[config.mk]
export PLATFORM = asap7
export DESIGN_NAME = enemy_wave_controller_flat
export DESIGN_NICKNAME = d
export VERILOG_FILES = /design/src/rtl/enemy_wave_controller_pkg.sv /design/src/rtl/enemy_wave_controller_if.sv /design/src/rtl/enemy_wave_controller_enemy_mover.sv /design/src/rtl/enemy_wave_controller.sv /design/src/flat_wrapper.sv
export SDC_FILE = /design/constraint.sdc
export NUM_CORES = 1
export LEC_CHECK = 0
export BUFFER_PORTS_ARGS = -buffer_cell BUFx2_ASAP7_75t_R
export CELL_PAD_IN_SITES_DETAIL_PLACEMENT = 1
export CELL_PAD_IN_SITES_GLOBAL_PLACEMENT = 1
export CORE_ASPECT_RATIO = 0.7
export CORE_MARGIN = 2.5
export CORE_UTILIZATION = 40
export CORNER = WC
export CTS_BUF_LIST = BUFx8_ASAP7_75t_R
export CTS_CLUSTER_DIAMETER = 5
export DETAILED_ROUTE_END_ITERATION = 6
export GPL_TIMING_DRIVEN = 0
export PLACE_DENSITY = 0.77
export SYNTH_ARGS = -nofsm -noshare
export SYNTH_HDL_FRONTEND = slang
export SYNTH_SLANG_ARGS = --single-unit
export TNS_END_PERCENT = 100
[constraint.sdc]
# times in ps, capacitances in fF
create_clock -name clk25 -period 820 [get_ports clk25]
set_input_delay 41 -clock clk25 [delete_from_list [all_inputs] [get_ports clk25]]
set_output_delay 41 -clock clk25 [all_outputs]
set_load 1 [all_outputs]
[src/rtl/enemy_wave_controller_pkg.sv]
// Shared playfield geometry and wave FSM encoding for the enemy wave controller.
package enemy_wave_controller_pkg;

  localparam int COORD_W  = 10;
  localparam int SCREEN_W = 640;
  localparam int SCREEN_H = 480;
  localparam int SPRITE   = 32;

  typedef enum logic [1:0] {
    W_RUN   = 2'd0,
    W_WAIT  = 2'd1,
    W_SPAWN = 2'd2
  } wave_state_t;

endpackage

[src/rtl/enemy_wave_controller_if.sv]
// Bus between the collision checker / renderer side and the enemy wave controller.
interface enemy_wave_controller_if #(
  parameter int N_ENEMY = 4,
  parameter int COORD_W = enemy_wave_controller_pkg::COORD_W
);
  logic                         frame_tick;
  logic                         pause;
  logic [N_ENEMY-1:0]           hit_mask;
  logic [N_ENEMY*COORD_W-1:0]   enemy_x_flat;
  logic [N_ENEMY*COORD_W-1:0]   enemy_y_flat;
  logic [N_ENEMY-1:0]           enemy_alive;
  logic [N_ENEMY-1:0]           kill_pulse;
  logic [N_ENEMY-1:0]           escape_pulse;
  logic [7:0]                   wave_num;
  logic                         wave_clear;

  modport master (
    output frame_tick, pause, hit_mask,
    input  enemy_x_flat, enemy_y_flat, enemy_alive, kill_pulse, escape_pulse,
           wave_num, wave_clear
  );

  modport slave (
    input  frame_tick, pause, hit_mask,
    output enemy_x_flat, enemy_y_flat, enemy_alive, kill_pulse, escape_pulse,
           wave_num, wave_clear
  );
endinterface

[src/rtl/enemy_wave_controller_enemy_mover.sv]
// One enemy sprite: diagonal motion with wall bounce/clamp, bottom escape and hit kill.
module enemy_mover #(
  parameter int COORD_W   = enemy_wave_controller_pkg::COORD_W,
  parameter int SCREEN_W  = enemy_wave_controller_pkg::SCREEN_W,
  parameter int SCREEN_H  = enemy_wave_controller_pkg::SCREEN_H,
  parameter int SPRITE    = enemy_wave_controller_pkg::SPRITE,
  parameter int SPEED_X   = 2,
  parameter int SPAWN_X   = 0,
  parameter bit SPAWN_NEG = 1'b0
) (
  input  logic               clk25,
  input  logic               reset_enemy,
  input  logic               tick,
  input  logic               spawn,
  input  logic               hit,
  input  logic [COORD_W-1:0] dy,
  output logic [COORD_W-1:0] x,
  output logic [COORD_W-1:0] y,
  output logic               alive,
  output logic               kill_pulse,
  output logic               escape_pulse
);

  localparam int SW = COORD_W + 2;
  localparam logic signed [SW-1:0] ZERO   = '0;
  localparam logic signed [SW-1:0] X_MAX  = SW'(SCREEN_W - SPRITE);
  localparam logic signed [SW-1:0] Y_LIM  = SW'(SCREEN_H - SPRITE);
  localparam logic signed [SW-1:0] STEP_X = SW'(SPEED_X);

  logic                 dir_neg;
  logic signed [SW-1:0] dx;
  logic signed [SW-1:0] nx;
  logic signed [SW-1:0] ny;

  assign dx = dir_neg ? -STEP_X : STEP_X;
  assign nx = $signed({2'b00, x}) + dx;
  assign ny = $signed({2'b00, y}) + $signed({2'b00, dy});

  always_ff @(posedge clk25 or posedge reset_enemy) begin
    if (reset_enemy) begin
      x            <= COORD_W'(SPAWN_X);
      y            <= '0;
      dir_neg      <= SPAWN_NEG;
      alive        <= 1'b1;
      kill_pulse   <= 1'b0;
      escape_pulse <= 1'b0;
    end else begin
      kill_pulse   <= 1'b0;
      escape_pulse <= 1'b0;
      if (spawn) begin
        x       <= COORD_W'(SPAWN_X);
        y       <= '0;
        dir_neg <= SPAWN_NEG;
        alive   <= 1'b1;
      end else if (alive) begin
        // A hit outranks the frame's motion, so a simultaneous escape never reports.
        if (hit) begin
          alive      <= 1'b0;
          kill_pulse <= 1'b1;
        end else if (tick) begin
          if (nx <= ZERO) begin
            x       <= '0;
            dir_neg <= 1'b0;
          end else if (nx >= X_MAX) begin
            x       <= X_MAX[COORD_W-1:0];
            dir_neg <= 1'b1;
          end else begin
            x <= nx[COORD_W-1:0];
          end
          if (ny >= Y_LIM) begin
            alive        <= 1'b0;
            escape_pulse <= 1'b1;
          end else begin
            y <= ny[COORD_W-1:0];
          end
        end
      end
    end
  end

endmodule

[src/rtl/enemy_wave_controller.sv]
// Wave controller: N_ENEMY movers plus the clear/wait/respawn FSM with per-wave speed-up.
module enemy_wave_controller #(
  parameter int N_ENEMY        = 4,
  parameter int COORD_W        = enemy_wave_controller_pkg::COORD_W,
  parameter int SCREEN_W       = enemy_wave_controller_pkg::SCREEN_W,
  parameter int SCREEN_H       = enemy_wave_controller_pkg::SCREEN_H,
  parameter int SPRITE         = enemy_wave_controller_pkg::SPRITE,
  parameter int SPEED_X        = 2,
  parameter int SPEED_Y        = 2,
  parameter int MAX_BOOST      = 3,
  parameter int RESPAWN_FRAMES = 60
) (
  input  logic                    clk25,
  input  logic                    reset_enemy,
  enemy_wave_controller_if.slave  bus
);

  import enemy_wave_controller_pkg::wave_state_t;
  import enemy_wave_controller_pkg::W_RUN;
  import enemy_wave_controller_pkg::W_WAIT;
  import enemy_wave_controller_pkg::W_SPAWN;

  localparam int CNT_W = $clog2(RESPAWN_FRAMES + 1);
  localparam int SLOT  = SCREEN_W / N_ENEMY;

  wave_state_t                state, state_nx;
  logic [CNT_W-1:0]           frame_cnt, frame_cnt_nx;
  logic [7:0]                 wave_num, wave_num_nx;
  logic                       spawn;
  logic                       tick;
  logic [7:0]                 boost;
  logic [COORD_W-1:0]         dy;
  logic [N_ENEMY*COORD_W-1:0] x_flat;
  logic [N_ENEMY*COORD_W-1:0] y_flat;
  logic [N_ENEMY-1:0]         alive;
  logic [N_ENEMY-1:0]         kill;
  logic [N_ENEMY-1:0]         escape;

  assign tick  = bus.frame_tick & ~bus.pause;
  assign boost = (wave_num > 8'(MAX_BOOST)) ? 8'(MAX_BOOST) : wave_num;
  assign dy    = COORD_W'(SPEED_Y) + COORD_W'(boost);

  for (genvar i = 0; i < N_ENEMY; i++) begin : g_enemy
    enemy_mover #(
      .COORD_W   (COORD_W),
      .SCREEN_W  (SCREEN_W),
      .SCREEN_H  (SCREEN_H),
      .SPRITE    (SPRITE),
      .SPEED_X   (SPEED_X),
      .SPAWN_X   (SLOT * i + (SLOT - SPRITE) / 2),
      .SPAWN_NEG (i % 2 == 1)
    ) u_mover (
      .clk25        (clk25),
      .reset_enemy  (reset_enemy),
      .tick         (tick),
      .spawn        (spawn),
      .hit          (bus.hit_mask[i]),
      .dy           (dy),
      .x            (x_flat[i*COORD_W +: COORD_W]),
      .y            (y_flat[i*COORD_W +: COORD_W]),
      .alive        (alive[i]),
      .kill_pulse   (kill[i]),
      .escape_pulse (escape[i])
    );
  end

  always_ff @(posedge clk25 or posedge reset_enemy) begin
    if (reset_enemy) begin
      state     <= W_RUN;
      frame_cnt <= '0;
      wave_num  <= '0;
    end else begin
      state     <= state_nx;
      frame_cnt <= frame_cnt_nx;
      wave_num  <= wave_num_nx;
    end
  end

  always_comb begin
    state_nx     = state;
    frame_cnt_nx = frame_cnt;
    wave_num_nx  = wave_num;
    spawn        = 1'b0;
    case (state)
      W_RUN: begin
        if (alive == '0) begin
          state_nx     = W_WAIT;
          frame_cnt_nx = CNT_W'(RESPAWN_FRAMES);
        end
      end
      W_WAIT: begin
        if (tick) begin
          if (frame_cnt == '0) state_nx = W_SPAWN;
          else                 frame_cnt_nx = frame_cnt - 1'b1;
        end
      end
      W_SPAWN: begin
        spawn       = 1'b1;
        wave_num_nx = (wave_num == 8'hFF) ? wave_num : wave_num + 8'd1;
        state_nx    = W_RUN;
      end
      default: state_nx = W_RUN;
    endcase
  end

  assign bus.enemy_x_flat = x_flat;
  assign bus.enemy_y_flat = y_flat;
  assign bus.enemy_alive  = alive;
  assign bus.kill_pulse   = kill;
  assign bus.escape_pulse = escape;
  assign bus.wave_num     = wave_num;
  assign bus.wave_clear   = (state == W_WAIT);

endmodule

[src/flat_wrapper.sv]
// flat-port wrapper written by rule: the top's interface ports become plain ports
module enemy_wave_controller_flat import enemy_wave_controller_pkg::wave_state_t; import enemy_wave_controller_pkg::W_RUN; import enemy_wave_controller_pkg::W_WAIT; import enemy_wave_controller_pkg::W_SPAWN;
#(
  parameter int N_ENEMY        = 4,
  parameter int COORD_W        = enemy_wave_controller_pkg::COORD_W,
  parameter int SCREEN_W       = enemy_wave_controller_pkg::SCREEN_W,
  parameter int SCREEN_H       = enemy_wave_controller_pkg::SCREEN_H,
  parameter int SPRITE         = enemy_wave_controller_pkg::SPRITE,
  parameter int SPEED_X        = 2,
  parameter int SPEED_Y        = 2,
  parameter int MAX_BOOST      = 3,
  parameter int RESPAWN_FRAMES = 60
)
  (clk25, reset_enemy, bus_frame_tick, bus_pause, bus_hit_mask, bus_enemy_x_flat, bus_enemy_y_flat, bus_enemy_alive, bus_kill_pulse, bus_escape_pulse, bus_wave_num, bus_wave_clear);
  enemy_wave_controller_if #(.N_ENEMY(N_ENEMY), .COORD_W(COORD_W)) bus_i ();
  input  logic clk25;
  input  logic reset_enemy;
  input wire logic [$bits(bus_i.frame_tick)-1:0] bus_frame_tick;
  input wire logic [$bits(bus_i.pause)-1:0] bus_pause;
  input wire logic [$bits(bus_i.hit_mask)-1:0] bus_hit_mask;
  output wire logic [$bits(bus_i.enemy_x_flat)-1:0] bus_enemy_x_flat;
  output wire logic [$bits(bus_i.enemy_y_flat)-1:0] bus_enemy_y_flat;
  output wire logic [$bits(bus_i.enemy_alive)-1:0] bus_enemy_alive;
  output wire logic [$bits(bus_i.kill_pulse)-1:0] bus_kill_pulse;
  output wire logic [$bits(bus_i.escape_pulse)-1:0] bus_escape_pulse;
  output wire logic [$bits(bus_i.wave_num)-1:0] bus_wave_num;
  output wire logic [$bits(bus_i.wave_clear)-1:0] bus_wave_clear;
  assign bus_i.frame_tick = bus_frame_tick;
  assign bus_i.pause = bus_pause;
  assign bus_i.hit_mask = bus_hit_mask;
  assign bus_enemy_x_flat = bus_i.enemy_x_flat;
  assign bus_enemy_y_flat = bus_i.enemy_y_flat;
  assign bus_enemy_alive = bus_i.enemy_alive;
  assign bus_kill_pulse = bus_i.kill_pulse;
  assign bus_escape_pulse = bus_i.escape_pulse;
  assign bus_wave_num = bus_i.wave_num;
  assign bus_wave_clear = bus_i.wave_clear;
  enemy_wave_controller #(.N_ENEMY(N_ENEMY), .COORD_W(COORD_W), .SCREEN_W(SCREEN_W), .SCREEN_H(SCREEN_H), .SPRITE(SPRITE), .SPEED_X(SPEED_X), .SPEED_Y(SPEED_Y), .MAX_BOOST(MAX_BOOST), .RESPAWN_FRAMES(RESPAWN_FRAMES)) u_core (.clk25(clk25), .reset_enemy(reset_enemy), .bus(bus_i));
endmodule
==> results of run 1 <==
## layer usage
layer / GRT usage [%] / up-vias / part of all wire [%]
M1: - / 3525 / -
M2: 18.0 / 5408 / 42
M3: 13.7 / 534 / 46
M4: 2.46 / 86 / 10
M5: 1.04 / 0 / 2.0
M6: 0 / 0 / 0
M7: 0 / - / 0
## cell families after synthesis
family / synth area share [%]
simple gates: 25.5
compound gates: 22.6
buf+inv: 9.71
flops: 34.1
xor+xnor: 6.82
fa+ha+maj: 1.19
other cells: 0.0728
## layout by cell type (no fill, tap or decap), types with 5 or more instances in the layout
master       instances
DFFASRHQNx1        108
XOR2x2               5
OA22x2               6
OA211x2             16
OAI22x1              9
INVx1              116
XNOR2x2             45
AOI211x1             9
INVx2                6
AOI21x1             27
AND5x1              12
BUFx6f               5
NAND2x1             37
BUFx3                9
BUFx2              170
AOI22x1              6
AND4x1              33
TIEHIx1            108
NAND3x1              6
FAx1                 7
OR3x1               40
AO32x1              12
AND2x2              53
AO22x1               8
OAI21x1             29
OR2x2               28
AND3x1              46
OR5x1                6
BUFx8                9
OA21x2              27
NOR2x1              33
OR4x1               25
AO21x1              72
## worst min-delay path: stages
cell and delay [ps]:
BUFx2 23, BUFx2 30, INVx4 41
## through the flow
stage	util, %	total power, W
6_report	48.1	0.000245
5_1_grt	48.1	0.000253
4_1_cts	48.1	0.000246
3_5_place_dp	47.2	0.000165
3_3_place_gp	46.8	0.000163
2_1_floorplan	-	0.000152
## registers in the layout (all words and copies together), names as in the netlist
| name | cells |
|---|---|
| u_core.g_enemy.u_mover.y | 40 |
| u_core.g_enemy.u_mover.x | 36 |
| u_core.bus.wave_num | 8 |
| u_core.frame_cnt | 6 |
| u_core.g_enemy.u_mover.alive | 4 |
| u_core.g_enemy.u_mover.dir_neg | 4 |
| u_core.g_enemy.u_mover.escape_pulse | 4 |
| u_core.g_enemy.u_mover.kill_pulse | 4 |
| u_core.state | 2 |
## worst paths after layout
kind                                                                from  slack, ps                                              to
setup reg to reg           u_core.g_enemy[3].u_mover.dir_neg$_DFFE_PP1P_         50      u_core.g_enemy[3].u_mover.x[2]$_DFFE_PP0P_
setup / recovery           u_core.g_enemy[3].u_mover.dir_neg$_DFFE_PP1P_         50      u_core.g_enemy[3].u_mover.x[2]$_DFFE_PP0P_
min in group clk25                                       bus_hit_mask[0]          5  u_core.g_enemy[0].u_mover.kill_pulse$_DFF_PP0_
max in group asynchronous                                    reset_enemy        641   u_core.g_enemy[1].u_mover.dir_neg$_DFFE_PP1P_
hold / removal                                               reset_enemy          3      u_core.g_enemy[0].u_mover.x[4]$_DFFE_PP0P_
hold reg to reg               u_core.g_enemy[1].u_mover.y[5]$_DFFE_PP0P_         88      u_core.g_enemy[1].u_mover.y[5]$_DFFE_PP0P_
## power by group
group | internal [W] | leakage (nW) | switching (W)
Sequential | 0.0000882 | 231 | 0.00000562
Clock | 0.0000338 | 42.2 | 0.0000477
Combinational | 0.0000310 | 1470 | 0.0000365
Total | 0.000153 | 1750 | 0.0000898
## area by class of cell
cell class | instances | share of cell area [%]
tie cells | 112 | 3.51
flip-flops and latches | 108 | 29.4
plain buffers | 77 | 4.44
well taps | 104 | 2.18
multi-input cells | 619 | 48.4
repair buffers | 112 | 6.39
clock buffers | 9 | 1.13
inverters | 123 | 3.95
clock inverters | 7 | 0.669
## what timing repair did
action,CTS,global route
endpoints found under the setup margin,0,0
endpoints found under the hold margin,30,0
hold buffers,5,0
setup buffers,0,0
==> run_results.csv, run 1 <==
group,metric,value,unit
sta,max_freq,1300,MHz
sta,hold_viol,0,
clocking,cts-resized-gates,0,
clocking,clk_path_buf_depth,2,
critical_path,cp-start-kind,"flip-flop",
status,outcome,"finished clean",
route,drt_iter0_markers,228,
final_layout,drive_gt1_share,34.7,%
final_layout,area_delta_synth_final,16.1,%
route,wire_per_inst,2.43,um
critical_path,crit_family,"simple AND/OR/NAND/NOR gates",
sta,fin_crit_sh,93.9,%
critical_path,timing.critical_path.buf_inv,3,
route,drt-total-wl,3090,um
critical_path,worstPathArrival,830,ps
logic_synthesis,yosysMostFrequentCell,"INVx1",
floorplanning,core,290,um2
route,antenna_left,0,
pwr,p_leak,1750,nW
critical_path,cp_slowest_stage_delay,99,ps
final_layout,fin_cells,1271,
final_layout,seq_area,40.9,um2
place,place_congestion,0.575,
run,max-cap-violations,0,
floorplanning,die_y,19.5,um
place,place_inst,1250,
route,dr_wl_m4,311,um
grt,grt_remaining_overflow,0,
logic_synthesis,ys_ff_latch,108,
logic_synthesis,netlist_area,120,um2
clocking,cts_tree,"done",
sta,slew_headroom,46.1,%
sta,tns,0,ps
logic_synthesis,yosys-top-cells-count,"INVx1, DFFASRHQNx1, AO21x1, BUFx2, AND2x2",
sta,whs,3.24,ps
route,wl_m2,1290,um
final_layout,nets,1177,
logic_synthesis,synth_top_area_share,34.1,%
floorplanning,dieWidth,25.7,um
hold_path,hold_path_class,"input pin to async pin",
place,dp_slack,67.7,ps
sta,rsz0062_at_grt,"false",
clocking,clk_latency,85,ps
sta,setup_violations,0,
logic_synthesis,synthTopCellsByArea,"DFFASRHQNx1, XNOR2x2, AO21x1",
sta,tightest_slew,172,ps
clocking,htree_num_levels,3,
grt,grt_pass1_vias,8570,
critical_path,critical_path_class,"flip-flop to flip-flop",
critical_path,cp.depth,12,
critical_path,endpoint_kind,"flip-flop",
place,place_area,137,um2
sta,slew_viol_final,0,
sta,worst_slack,50.0,ps
floorplanning,pin_count,109,
logic_synthesis,async_reset_ff_share,100,%
grt,grt_max_degree,34,
clocking,cts_made_buffers,9,
grt,grt_usage,7.24,%
route,post_drt_via_cell_ratio,7.52,
critical_path,reg2reg_depth,12,
floorplanning,die_area,501,um2
critical_path,crit_fanout,10,
logic_synthesis,syn_area_per_cell,0.129,um2
place,dp_hpwl,2420,um
critical_path,cp.required,880,ps
logic_synthesis,yosysTopAreaCell,"DFFASRHQNx1",
route,vias,9553,
logic_synthesis,yosysWarnings,1,
logic_synthesis,ys_seq_area_share,34.1,%
logic_synthesis,synth_cell_types,45,
final_layout,n_antenna_cell,0,
critical_path,slowest_stage,"FAx1",
route,drc,0,
clocking,clk_pin_slew,33,ps
pwr,irDropWorstVdd,0.915,mV
critical_path,worstPathCellList,"BUFx2 > INVx2 > FAx1 > AND4x1 > AND5x1 > AO21x1 > XNOR2x2 > AND5x1 > AOI21x1 > AND3x1 > AO32x1 > BUFx2",
clocking,cts_root_buf,"BUFx8",
final_layout,post-route-cell-area,139,um2
logic_synthesis,synth_cells,929,
pwr,power_density,1750,nW/um2
place,io_buffers,104,
route,wl_m3,1420,um
logic_synthesis,ys.flop_type,"DFFASRHQNx1",
clocking,cts.sinks,108,
final_layout,multi_input_area,67.4,um2
grt,grt_first_pass_wirelength,4720,um
final_layout,fillers,2030,
floorplanning,initial_core_util,41.5,%
sta,finClkSkew,6.81,ps
floorplanning,rows,52,
sta,period_needed,770,ps
route,firstDrtPassIters,4,
Power figures use the tool's default switching activity.
==> run 2, diff against run 1 <==
--- a/config.mk
+++ b/config.mk
@@ -9,7 +9,7 @@
 export CELL_PAD_IN_SITES_DETAIL_PLACEMENT = 1
 export CELL_PAD_IN_SITES_GLOBAL_PLACEMENT = 1
 export CORE_ASPECT_RATIO = 0.7
-export CORE_MARGIN = 2.5
+export CORE_MARGIN = 1
 export CORE_UTILIZATION = 40
 export CORNER = WC
 export CTS_BUF_LIST = BUFx8_ASAP7_75t_R
==> run 2 against run 1 <==
Core utilization fell by 1.1 points. Power shrank 1.3%. Sequential share of layout area hardly changed. Final cell count rose by 0.16%. Design area is 0.15% lower. Register-to-register slack hardly changed. Critical path depth did not move. Critical path type unchanged. Highest routed layer unchanged.
==> run_results.csv, run 2 (synthesis gave the netlist of run 1 again) <==
group,metric,value,unit
status,outcome,"finished clean",
critical_path,critical_path_class,"flip-flop to flip-flop",
grt,grt_max_degree,40,
final_layout,area_delta_synth_final,15.9,%
critical_path,cp-start-kind,"flip-flop",
sta,setup_violations,0,
critical_path,worstPathCellList,"BUFx2 > INVx2 > FAx1 > AND4x1 > AND5x1 > AO21x1 > XNOR2x2 > AND5x1 > AOI21x1 > AND3x1 > AO32x1 > BUFx2",
clocking,cts-resized-gates,0,
grt,grt_pass1_vias,8570,
sta,worst_slack,50.2,ps
floorplanning,core,296,um2
final_layout,mostFrequentLayoutCells,"BUFx2, INVx1, DFFASRHQNx1, TIEHIx1, AO21x1",
critical_path,cp_slowest_stage_delay,103,ps
place,dp_hpwl,2270,um
sta,hold_viol,0,
route,wire_per_inst,2.33,um
clocking,clk_latency,82,ps
critical_path,worstPathArrival,827,ps
clocking,cts.sinks,108,
pwr,p_comb_share,28.4,%
clocking,cts_setup_buffers,0,
sta,period_needed,770,ps
clocking,cts_tree,"done",
pwr,switching_share,34.4,%
critical_path,crit_fanout,10,
clocking,cts_made_buffers,9,
final_layout,regMostFlops,"u_core.g_enemy.u_mover.y",
route,antenna_left,0,
floorplanning,die_area,375,um2
clocking,htree_num_levels,3,
floorplanning,dieWidth,22.7,um
route,drc,0,
grt,grt_usage,9.61,%
grt,grt_first_pass_wirelength,4560,um
pwr,pwr-share-seq,39.0,%
hold_path,hold_path_class,"input pin to flip-flop",
sta,slew_headroom,42.6,%
pwr,irDropWorstVdd,0.783,mV
route,post_drt_via_cell_ratio,7.55,
final_layout,drive_gt1_share,34.6,%
route,drt-total-wl,2960,um
clocking,cts_root_buf,"BUFx8",
final_layout,final_util,47.0,%
sta,slew_viol_final,0,
run,max-cap-violations,0,
sta,rsz0062_at_grt,"false",
sta,fin_crit_sh,93.9,%
place,io_buffers,104,
floorplanning,rows,53,
sta,max_freq,1300,MHz
floorplanning,pin_count,109,
critical_path,cp.required,877,ps
floorplanning,die_y,16.5,um
final_layout,top_regs,"u_core.g_enemy.u_mover.y: 40 flops, u_core.g_enemy.u_mover.x: 36 flops, u_core.bus.wave_num: 8 flops",
final_layout,layout_commonest_cell,"BUFx2",
clocking,clk_path_buf_depth,2,
final_layout,nets,1178,
critical_path,timing.critical_path.buf_inv,3,
critical_path,endpoint_kind,"flip-flop",
floorplanning,initial_core_util,40.6,%
grt,grt_remaining_overflow,0,
route,firstDrtPassIters,4,
pwr,power_density,1730,nW/um2
clocking,clk_pin_slew,30,ps
place,dp_slack,54.3,ps
pwr,switchingPower,0.0000830,W
sta,finClkSkew,5.88,ps
final_layout,n_antenna_cell,0,
pwr,internal_power,0.000157,W
critical_path,crit_family,"simple AND/OR/NAND/NOR gates",
clocking,cts_hold_buf,6,
pwr,clkPwrFrac,32.6,%
critical_path,reg2reg_slack,50,ps
critical_path,slowest_stage,"FAx1",
final_layout,largest_reg_flops,40,
sta,tns,0,ps
pwr,p_leak,1750,nW
route,drt_iter0_markers,207,
sta,tightest_slew,184,ps
place,place_congestion,0.563,
route,vias,9615,
## run 2: worst min-delay path, delay by kind of cell
family / cells / cell delay, ps
and+or+nand+nor: 1 / 23
buffers and inverters: 2 / 53
## run 2: area by class of cell
cell class                      instances  area [um2]
Multi-Input combinational cell        619        67.4
Clock inverter                          4       0.306
Clock buffer                           11        1.92
Sequential cell                       108        40.9
Tap cell                              106        3.09
Tie cell                              112        4.90
Inverter                              123        5.51
Timing Repair Buffer                  113        8.92
Buffer                                 77        6.20
Fill cell                            2034         157
## run 2: worst paths after layout
check	to	cells after the start	from
max	u_core.g_enemy[3].u_mover.x[2]$_DFFE_PP0P_	12	u_core.g_enemy[3].u_mover.dir_neg$_DFFE_PP1P_
min	u_core.g_enemy[1].u_mover.kill_pulse$_DFF_PP0_	3	bus_hit_mask[1]
max reg2reg	u_core.g_enemy[3].u_mover.x[2]$_DFFE_PP0P_	12	u_core.g_enemy[3].u_mover.dir_neg$_DFFE_PP1P_
min reg2reg	u_core.frame_cnt[5]$_DFFE_PP0P_	1	u_core.frame_cnt[5]$_DFFE_PP0P_
max in group asynchronous	u_core.g_enemy[1].u_mover.dir_neg$_DFFE_PP1P_	7	reset_enemy
min in group asynchronous	u_core.g_enemy[3].u_mover.kill_pulse$_DFF_PP0_	4	reset_enemy
## run 2: power groups by stage
stage                     Sequential (W)  Combinational (W)   Clock, W
after floorplan                0.0000956          0.0000566          0
after global placement         0.0000965          0.0000660          0
after detailed placement       0.0000961          0.0000678          0
after CTS                      0.0000941          0.0000684  0.0000806
after global routing           0.0000945          0.0000722  0.0000834
final                          0.0000942          0.0000685  0.0000788
## run 2: metal layers
layer,GRT usage (%),wire (um),up-vias
M7,0,0,-
M6,0,0,0
M5,1.57,64,0
M4,2.66,299,79
M3,17.3,1320,546
M2,25.7,1280,5464
M1,-,-,3526
## run 2: metrics by stage
stage	area [um2]	std cells	hold WS, ps	power [W]
after floorplan	125	1039	42.7	0.000152
after global placement	136	1249	75.7	0.000163
after detailed placement	137	1252	66.6	0.000164
after CTS	139	1273	8.40	0.000243
after global routing	139	1273	8.29	0.000250
final	139	1273	11.6	0.000241
